## src/rtl/pll_reset_seq.sv

```systemverilog
// Reset sequencer: debounces the synchronised PLL lock, then releases the memory reset, then the system reset.
// Define PLL_RESET_SEQ_RELOCK_EN to build in the lock watchdog and the pll_reinit pulse.
module pll_reset_seq #(
    parameter int STABLE_CYCLES     = 1024,
    parameter int MEM_TO_SYS_CYCLES = 256,
    parameter int LOCK_TIMEOUT      = 50000,
    parameter int REINIT_PULSE      = 16
) (
    input  logic       clk,
    input  logic       resetn,
    input  logic       pll_lock,
    output logic       mem_resetn,
    output logic       sys_resetn,
    output logic       ready,
    output logic [7:0] lost_cnt,
    output logic       pll_reinit,
    output logic [2:0] state_dbg
);

    localparam logic [19:0] STABLE_LOAD = 20'(STABLE_CYCLES - 1);
    localparam logic [19:0] M2S_LOAD    = 20'(MEM_TO_SYS_CYCLES - 1);

    generate
        if (STABLE_CYCLES < 1 || STABLE_CYCLES > (1 << 20) ||
            MEM_TO_SYS_CYCLES < 1 || MEM_TO_SYS_CYCLES > (1 << 20) ||
            LOCK_TIMEOUT < 1 || LOCK_TIMEOUT > (1 << 20) ||
            REINIT_PULSE < 1 || REINIT_PULSE > (1 << 20)) begin : g_bad_params
            $error("pll_reset_seq: parameter out of range 1..2^20");
        end
    endgenerate

`ifdef PLL_RESET_SEQ_RELOCK_EN
    typedef enum logic [2:0] {
        WAIT_LOCK = 3'd0,
        STABLE    = 3'd1,
        REL_MEM   = 3'd2,
        RUN       = 3'd3,
        REINIT    = 3'd4
    } state_t;

    localparam logic [19:0] TMO_LAST    = 20'(LOCK_TIMEOUT - 1);
    localparam logic [19:0] PULSE_LOAD  = 20'(REINIT_PULSE - 1);

    logic [19:0] tmo_cnt;
`else
    typedef enum logic [2:0] {
        WAIT_LOCK = 3'd0,
        STABLE    = 3'd1,
        REL_MEM   = 3'd2,
        RUN       = 3'd3
    } state_t;
`endif

    state_t      state;
    logic [19:0] cnt;
    logic        lock_m;
    logic        lock_s;

    assign state_dbg = state;

    always_ff @(posedge clk) begin
        if (!resetn) begin
            lock_m     <= 1'b0;
            lock_s     <= 1'b0;
            state      <= WAIT_LOCK;
            cnt        <= '0;
            mem_resetn <= 1'b0;
            sys_resetn <= 1'b0;
            ready      <= 1'b0;
            lost_cnt   <= '0;
`ifdef PLL_RESET_SEQ_RELOCK_EN
            tmo_cnt    <= '0;
            pll_reinit <= 1'b0;
`endif
        end else begin
            lock_m <= pll_lock;
            lock_s <= lock_m;
            case (state)
                WAIT_LOCK: begin
                    if (lock_s) begin
                        cnt   <= STABLE_LOAD;
                        state <= STABLE;
`ifdef PLL_RESET_SEQ_RELOCK_EN
                        tmo_cnt <= '0;
                    end else if (tmo_cnt == TMO_LAST) begin
                        tmo_cnt    <= '0;
                        cnt        <= PULSE_LOAD;
                        pll_reinit <= 1'b1;
                        state      <= REINIT;
                    end else begin
                        tmo_cnt <= tmo_cnt + 20'd1;
`endif
                    end
                end
                // Lock loss is tested before counter expiry so it always wins.
                STABLE: begin
                    if (!lock_s) begin
                        cnt   <= '0;
                        state <= WAIT_LOCK;
                    end else if (cnt == '0) begin
                        mem_resetn <= 1'b1;
                        cnt        <= M2S_LOAD;
                        state      <= REL_MEM;
                    end else begin
                        cnt <= cnt - 20'd1;
                    end
                end
                REL_MEM: begin
                    if (!lock_s) begin
                        mem_resetn <= 1'b0;
                        cnt        <= '0;
                        state      <= WAIT_LOCK;
                    end else if (cnt == '0) begin
                        sys_resetn <= 1'b1;
                        ready      <= 1'b1;
                        state      <= RUN;
                    end else begin
                        cnt <= cnt - 20'd1;
                    end
                end
                RUN: begin
                    if (!lock_s) begin
                        mem_resetn <= 1'b0;
                        sys_resetn <= 1'b0;
                        ready      <= 1'b0;
                        cnt        <= '0;
                        state      <= WAIT_LOCK;
                        if (lost_cnt != 8'hFF) begin
                            lost_cnt <= lost_cnt + 8'd1;
                        end
                    end
                end
`ifdef PLL_RESET_SEQ_RELOCK_EN
                // Lock is deliberately ignored while the PLL is being re-initialised.
                REINIT: begin
                    if (cnt == '0) begin
                        pll_reinit <= 1'b0;
                        tmo_cnt    <= '0;
                        state      <= WAIT_LOCK;
                    end else begin
                        cnt <= cnt - 20'd1;
                    end
                end
`endif
                default: begin
                    mem_resetn <= 1'b0;
                    sys_resetn <= 1'b0;
                    ready      <= 1'b0;
                    cnt        <= '0;
                    state      <= WAIT_LOCK;
                end
            endcase
        end
    end

`ifndef PLL_RESET_SEQ_RELOCK_EN
    assign pll_reinit = 1'b0;
`endif

endmodule

```

## config.mk

```make
export PLATFORM = asap7
export DESIGN_NAME = pll_reset_seq
export DESIGN_NICKNAME = d
export VERILOG_FILES = /design/src/rtl/pll_reset_seq.sv
export SDC_FILE = /design/constraint.sdc
export NUM_CORES = 1
export LEC_CHECK = 0
export ABC_AREA = 0
export BUFFER_PORTS_ARGS = -buffer_cell BUFx2_ASAP7_75t_R
export CORE_UTILIZATION = 45
export CORNER = TC
export CTS_CLUSTER_DIAMETER = 20
export CTS_CLUSTER_SIZE = 24
export DETAILED_ROUTE_END_ITERATION = 16
export SYNTH_ARGS = -nofsm -noshare
export SYNTH_HDL_FRONTEND = slang
export SYNTH_SLANG_ARGS = --single-unit
```

## constraint.sdc

```tcl
# times in ps, capacitances in fF
create_clock -name clk -period 750 [get_ports clk]
set_input_delay 112.5 -clock clk [delete_from_list [all_inputs] [get_ports clk]]
set_output_delay 112.5 -clock clk [all_outputs]
set_load 0.5 [all_outputs]
```

==> results of run 1 <==
-- critical path, stage by stage (launching register included) --
cell	delay (ps)
DFFHQNx1	105
NOR2x1	44
AOI22x1	77
AND5x1	59
AND2x2	24
OA21x2	21
-- per-layer routing --
metal	routed length, um	share of wire [%]
M7	0	0
M6	0	0
M5	14	2.8
M4	37	7.4
M3	213	43
M2	232	47
-- flip-flops by register name (all words and copies together), names as in the netlist --
signal	cells
lock_s	1
cnt	20
mem_resetn	1
state_dbg	2
lock_m	1
lost_cnt	8
ready	1
-- logic make-up after synthesis --
group | count (synthesis)
simple gates | 86
xor+xnor | 4
buf+inv | 40
other cells | 1
flops | 34
compound gates | 64
-- power breakdown --
part           switching [uW]  internal, uW
Combinational            11.2          10.5
Sequential               2.68          56.0
Clock                    18.7          18.5
Total                    32.5          84.9
-- path summary, 6_finish.rpt --
| check | start | to | cells after the start |
|---|---|---|---|
| min reg2reg | lock_m | lock_s | 1 |
| max reg2reg | lock_s | cnt[14] | 5 |
| max | lock_s | cnt[14] | 5 |
| min | lock_m | lock_s | 1 |
-- cells in the mapped netlist (all sizes together), types with 3 or more instances --
library cell	count	area (um2)
DFFHQN	34	9.91
INV	26	1.14
AND2	21	1.84
OA21	19	1.94
AND3	17	1.49
BUF	14	1.14
AO21	12	1.05
AOI21	12	1.40
NOR2	11	0.962
OA211	11	1.28
AND4	7	0.729
AND5	7	1.34
OR3	6	0.525
OR4	6	0.612
NAND2	5	0.496
XNOR2	4	0.642
AO32	3	0.350
-- layout by cell type (no fill, tap or decap), types with 2 or more instances in the layout --
| cell type | count |
|---|---|
| AO21x1 | 12 |
| OR3x1 | 6 |
| NOR2x1 | 11 |
| AND2x2 | 21 |
| AO32x1 | 3 |
| OA211x2 | 11 |
| TIELOx1 | 2 |
| OR4x1 | 6 |
| AND4x1 | 6 |
| DFFHQNx1 | 34 |
| AND5x2 | 3 |
| AND5x1 | 4 |
| NAND2x1 | 4 |
| AND3x1 | 17 |
| AOI211x1 | 2 |
| INVx1 | 26 |
| AOI21x1 | 12 |
| XNOR2x2 | 4 |
| OR5x1 | 2 |
| OA21x2 | 19 |
| BUFx10 | 2 |
| BUFx2 | 20 |
| NOR3x1 | 2 |
-- area by class of cell --
class	instances	area share, %
Timing Repair Buffer	15	3.49
Sequential cell	34	31.6
Tap cell	58	5.40
Multi-Input combinational cell	154	52.9
Tie cell	2	0.279
Clock buffer	7	2.47
Clock inverter	1	0.233
Inverter	26	3.63
-- stage by stage --
step                instances  util, %  power, uW  cell area, um2
floorplan                 230        -       80.9            28.9
global placement          289     49.1       82.6            30.5
detailed placement        289     49.1       82.6            30.5
CTS                       297     50.4        118            31.3
global route              297     50.4        121            31.3
finish                    297     50.4        117            31.3
==> flow_summary.yaml, run 1 <==
timing:
  clock.fmax_mhz: 2870
  finalSetupViolations: 0
  hold_violations: 0
  finalClockSkew_ps: 5.12
  worst_slack_ps: 401
  period_needed_ps: 349
  fin_tns_setup_ps: 0
  holdWs_ps: 49.0
  rsz0062_at_grt: "false"
  tightest_slew_ps: 141
  drv_slew: 0
  max_slew_margin_pct: 55.9
  fin_crit_sh_pct: 46.5
drt:
  vias: 2011
  drt_drc_violations_left: 0
  detail-route-antenna-nets: 0
  wl_per_cell_um: 1.68
  vias_per_cell: 6.77
  drtPass1Iterations: 3
  routed_wl_um: 498
  drt_iter0_drc: 56
logic_synthesis:
  synthXorXnorAreaFrac_pct: 2.23
  synthArstFlopShare_pct: 0
  synth_cells: 229
  synth_area_um2: 28.8
  synth_comb_area_leader: "simple AND/OR/NAND/NOR gates"
  yosysUniqueCellTypes: 33
  ys_warn_count: 1
  seq_area_frac_synth_pct: 34.4
  synth-compound-area-share_pct: 24.8
  synth.avg_cell_area_um2: 0.126
  ys_ff_latch: 34
  synth_fa_ha_area_share_pct: 0
  synthSimpleGateAreaFrac_pct: 30.5
  ys.flop_type: "DFFHQNx1"
worst_setup_path:
  rrSetupSlack_ps: 401
  end_kind: "register"
  required_ps: 790
  cp_max_fo: 20
  criticalPathCategory: "register to register"
  cp.arrival_ps: 389
  start_kind: "register"
clocking:
  numCtsBuffers: 5
  cts_sinks: 34
  cts_resized: 0
  cts_setup_buffers: 0
  max-clock-path-buffers: 2
  htree_num_levels: 2
  clockRootBuffer: "BUFx2"
  insertion_delay_ps: 52
  cts_hold_buf: 0
  clkTransAtPathRegs_ps: 34
  cts_tree: "built"
cells_and_area:
  n_fill_cell: 324
  multi_input_area_um2: 16.6
  layout.nets: 241
  drive_gt1_share_pct: 35.6
  syn_to_final_growth_pct: 8.81
  n_antenna_cell: 0
  seqCellArea_um2: 9.91
power:
  p_leak_uw: 0.0285
  powerDensity_mw_per_mm2: 3750
  ir_drop_mv: 0.948
placed_design:
  portBuffers: 15
  gp_congestion: 0.538
  hpwlAfterDp_um: 347
  dp_slack_ps: 411
floorplanning:
  die_w_um: 10.0
  placementRows: 29
  core_area_um2: 62.2
  fp.dieH_um: 10.0
  ios: 18
  die_area_um2: 100
  start_util_pct: 46.4
global_route:
  busiest_layer: "M2"
  grtUsagem4_pct: 1.73
  grt_pass1_vias: 1749
  grt_use_m2_pct: 15.9
  use_m3_pct: 10.5
  grt-ovfl-total: 0
  grt_start_max_net_pins: 29
  grt_use_total_pct: 6.21
  grt_first_pass_wirelength_um: 801
min_path:
  min_path_type: "register to register"
job:
  cap_violations: 0
status:
  outcome: "complete, no violations"
(Power assumes the default switching activity.)
==> run 2: changes to the inputs <==
PLACE_DENSITY = 0.67   (was unset)
clock period = 309 ps   (was 750 ps; I/O delays follow)
==> flow_summary.yaml, run 2 (synthesis results as in run 1) <==
status:
  outcome: "complete, no violations"
placed_design:
  hpwlAfterDp_um: 368
  portBuffers: 15
  gp_congestion: 0.547
clocking:
  htree_num_levels: 2
  max-clock-path-buffers: 2
  cts_resized: 0
  cts_sinks: 34
  cts_setup_buffers: 0
  numCtsBuffers: 5
  clockRootBuffer: "BUFx2"
  insertion_delay_ps: 52
  cts_tree: "built"
  cts_hold_buf: 0
  clkTransAtPathRegs_ps: 35
cells_and_area:
  final_util_pct: 53.2
  syn_to_final_growth_pct: 14.8
  largest_reg_flops: 20
  most-common-layout-cells: "34 x DFFHQNx1, 26 x INVx1, 21 x AND2x2"
  layout.nets: 257
  final_common_cell: "DFFHQNx1"
  top_register: "cnt"
  n_antenna_cell: 0
  drive_gt1_share_pct: 39.6
global_route:
  grt_start_max_net_pins: 22
  grt_first_pass_wirelength_um: 857
  grt_pass1_vias: 1945
  grt_use_total_pct: 6.54
  grt-ovfl-total: 0
drt:
  drtPass1Iterations: 3
  drt_iter0_drc: 73
  detail-route-antenna-nets: 0
  vias: 2099
  routed_wl_um: 510
  vias_per_cell: 6.71
  wl_per_cell_um: 1.63
  drt_drc_violations_left: 0
power:
  power_uw: 313
  powerDensity_mw_per_mm2: 9450
  p_comb_share_pct: 18.5
  switchingPower_uw: 80.2
  p_leak_uw: 0.0320
  share_clk_of_total_power_pct: 36.4
  seq_power_share_pct: 45.0
  swShare_pct: 25.7
  ir_drop_mv: 2.23
  p_int_uw: 232
worst_setup_path:
  end_kind: "register"
  cp.arrival_ps: 340
  criticalPathCategory: "register to register"
  required_ps: 350
  cp_max_fo: 7
  start_kind: "register"
timing:
  tightest_slew_ps: 80.5
  fin_tns_setup_ps: 0
  clock.fmax_mhz: 3350
  max_slew_margin_pct: 74.8
  hold_violations: 0
  fin_crit_sh_pct: 96.5
  rsz0062_at_grt: "false"
  finalClockSkew_ps: 5.11
  drv_slew: 0
  period_needed_ps: 298
  finalSetupViolations: 0
min_path:
  min_path_type: "primary input to register"
floorplanning:
  start_util_pct: 46.4
  ios: 18
  fp.dieH_um: 10.0
  core_area_um2: 62.2
  placementRows: 29
  die_w_um: 10.0
  die_area_um2: 100
job:
  cap_violations: 0
## run 2: cell types whose count changed in the layout (fill, tap and decap cells not counted)
cell	previous run	this run
BUFx3	0	15
BUFx4f	0	1
BUFx10	2	1
BUFx24	0	1
INVx3	1	0
BUFx6f	0	1
## run 2: power by group through the flow
stage | sequential, uW | combinational [uW] | clock (uW)
4_1_cts | 141 | 57.9 | 115
6_report | 141 | 58.0 | 114
5_1_grt | 141 | 60.6 | 119
2_1_floorplan | 146 | 49.7 | 0
3_3_place_gp | 147 | 57.7 | 0
3_5_place_dp | 147 | 57.6 | 0
## run 2: stage by stage
stage	instances	cell area, um2	worst slack [ps]	hold slack (ps)
after floorplan	230	28.9	30.6	48.9
after global routing	313	33.1	1.01	1.34
after CTS	313	33.1	11.9	5.20
after global placement	305	32.0	14.9	50.3
final	313	33.1	10.7	6.55
after detailed placement	305	32.0	12.3	50.7
## run 2: final cells by class
class                           count  area (um2)
Sequential cell                    34        9.91
Clock buffer                        8        1.12
Tap cell                           58        1.69
Fill cell                         330        29.1
Inverter                           26        1.14
Timing Repair Buffer               31        2.55
Tie cell                            2      0.0875
Multi-Input combinational cell    154        16.6
## run 2: worst max-delay path, cell delays in order (launching register included)
cell and delay, ps:
DFFHQNx1 85, INVx1 34, OR5x1 63, OR4x1 52, XNOR2x2 33, AND2x2 19
## run 2: per-layer routing
metal	wire (um)	track usage (%)	vias up
M5	11	1.76	0
M7	0	0	-
M1	-	-	861
M2	226	15.5	1137
M3	241	12.5	88
M6	0	0	0
M4	31	1.89	13
## run 2: worst paths after layout
| check | depth (start not counted) | end | slack [ps] | start |
|---|---|---|---|---|
| worst min-delay path | 2 | lock_m | 7 | pll_lock |
| worst max-delay path | 5 | lost_cnt[4] | 11 | lock_s |
| worst min register to register | 1 | lock_s | 49 | lock_m |
| worst max register to register | 5 | lost_cnt[4] | 11 | lock_s |
==> run 3: changes to the inputs <==
CORE_MARGIN = 1.5   (was unset)
==> flow_summary.yaml, run 3 (synthesis results as in run 1) <==
status:
  outcome: "complete, no violations"
power:
  p_comb_share_pct: 21.3
  switchingPower_uw: 81.7
  swShare_pct: 30.1
  share_clk_of_total_power_pct: 26.6
  powerDensity_mw_per_mm2: 8360
  p_int_uw: 189
  ir_drop_mv: 2.00
  seq_power_share_pct: 52.1
  p_leak_uw: 0.0307
drt:
  routed_wl_um: 519
  vias: 2113
  drtPass1Iterations: 4
  drt_iter0_drc: 42
  wl_per_cell_um: 1.67
  detail-route-antenna-nets: 0
  vias_per_cell: 6.79
  drt_drc_violations_left: 0
timing:
  period_needed_ps: 298
  fin_crit_sh_pct: 96.3
  worst_slack_ps: 11.4
  finalClockSkew_ps: 4.53
  tightest_slew_ps: 82.6
  fin_tns_setup_ps: 0
  drv_slew: 0
  max_slew_margin_pct: 74.2
  holdWs_ps: 7.09
  hold_violations: 0
  rsz0062_at_grt: "false"
  finalSetupViolations: 0
  clock.fmax_mhz: 3360
worst_setup_path:
  r2r-start: "cnt[13]"
  cp.arrival_ps: 342
  worst-path-buf-inv: 1
  r2r_cells: 6
  cp_max_fo: 19
  crit_chain: "AND5x1 -> AND5x2 -> NAND2x2 -> BUFx6f -> NAND3x1 -> AND3x1"
  crit_family: "simple AND/OR/NAND/NOR gates"
  criticalPathCategory: "register to register"
  end_kind: "register"
  start_kind: "register"
  required_ps: 354
  slowest_stage: "DFFHQNx1"
  r2r_end: "cnt[18]"
  cpPeakStageDelay_ps: 72
  rrSetupSlack_ps: 11
placed_design:
  gp_congestion: 0.525
  placed_area_um2: 31.8
  placed_cells: 303
  hpwlAfterDp_um: 379
  dp_slack_ps: 14.7
  portBuffers: 15
global_route:
  grt_use_total_pct: 5.24
  use_m3_pct: 9.74
  grt_start_max_net_pins: 22
  grt-ovfl-total: 0
  busiest_layer: "M2"
  grt_pass1_vias: 1895
  grt_use_m2_pct: 12.7
  grtUsagem4_pct: 1.25
  grt_first_pass_wirelength_um: 843
cells_and_area:
  largest_reg_flops: 20
  n_antenna_cell: 0
  syn_to_final_growth_pct: 12.5
  drive_gt1_share_pct: 39.1
  final_area_um2: 32.4
  top_register: "cnt"
  final_common_cell: "DFFHQNx1"
  final_cells: 311
  most-common-layout-cells: "34 x DFFHQNx1, 26 x INVx1, 21 x AND2x2"
  layout.nets: 255
min_path:
  min_to: "lock_m"
  whs_path_depth: 2
  min_from: "pll_lock"
  min_path_type: "primary input to register"
floorplanning:
  core_area_um2: 62.2
  die_area_um2: 121
  fp.dieH_um: 11.0
  start_util_pct: 46.4
  placementRows: 29
  die_w_um: 11.0
  ios: 18
job:
  cap_violations: 0
clocking:
  cts_hold_buf: 0
  htree_num_levels: 2
  cts_setup_buffers: 0
  numCtsBuffers: 5
  clockRootBuffer: "BUFx2"
  cts_tree: "built"
  cts_resized: 0
  cts_sinks: 34
  clkTransAtPathRegs_ps: 34
  insertion_delay_ps: 53
  max-clock-path-buffers: 2
run 3: per-layer routing:
layer,vias up,share of wire (%),wire [um]
M5,0,2.5,13
M7,-,0,0
M6,0,0,0
M3,75,46,239
M2,1168,45,234
M4,13,6.2,32
M1,857,-,-
run 3: worst max path at each step:
| stage | start | to | slack, ps | cells after the start |
|---|---|---|---|---|
| global placement | cnt[13] | cnt[18] | 16 | 6 |
| global route | cnt[13] | cnt[18] | 3 | 6 |
| detailed placement | cnt[13] | cnt[18] | 15 | 6 |
| CTS | state_dbg[1] | cnt[18] | 15 | 6 |
| floorplan | cnt[0] | cnt[16] | 31 | 6 |
| finish | cnt[13] | cnt[18] | 11 | 6 |
run 3: cell type report:
type                       instances  area [um2]
sequential                        34        9.91
inverter                          26        1.14
tap                               58        1.69
tie                                2      0.0875
fill                             361        29.7
clock buffer                       6       0.481
clock inverter                     2       0.146
timing repair buffer              29        2.38
multi-input combinational        154        16.6
run 3: power by group through the flow:
stage / Sequential, uW / Clock [uW] / Combinational (uW)
finish: 141 / 72.2 / 57.7
global route: 142 / 77.6 / 60.3
CTS: 141 / 73.5 / 57.6
detailed placement: 147 / 0 / 57.4
global placement: 147 / 0 / 57.2
floorplan: 146 / 0 / 49.7
run 3: through the flow:
step / power, uW / utilization (%)
6_report: 271 / 52.1
5_1_grt: 279 / 52.1
4_1_cts: 272 / 52.1
3_5_place_dp: 204 / 51.1
3_3_place_gp: 204 / 51.1
2_1_floorplan: 196 / -
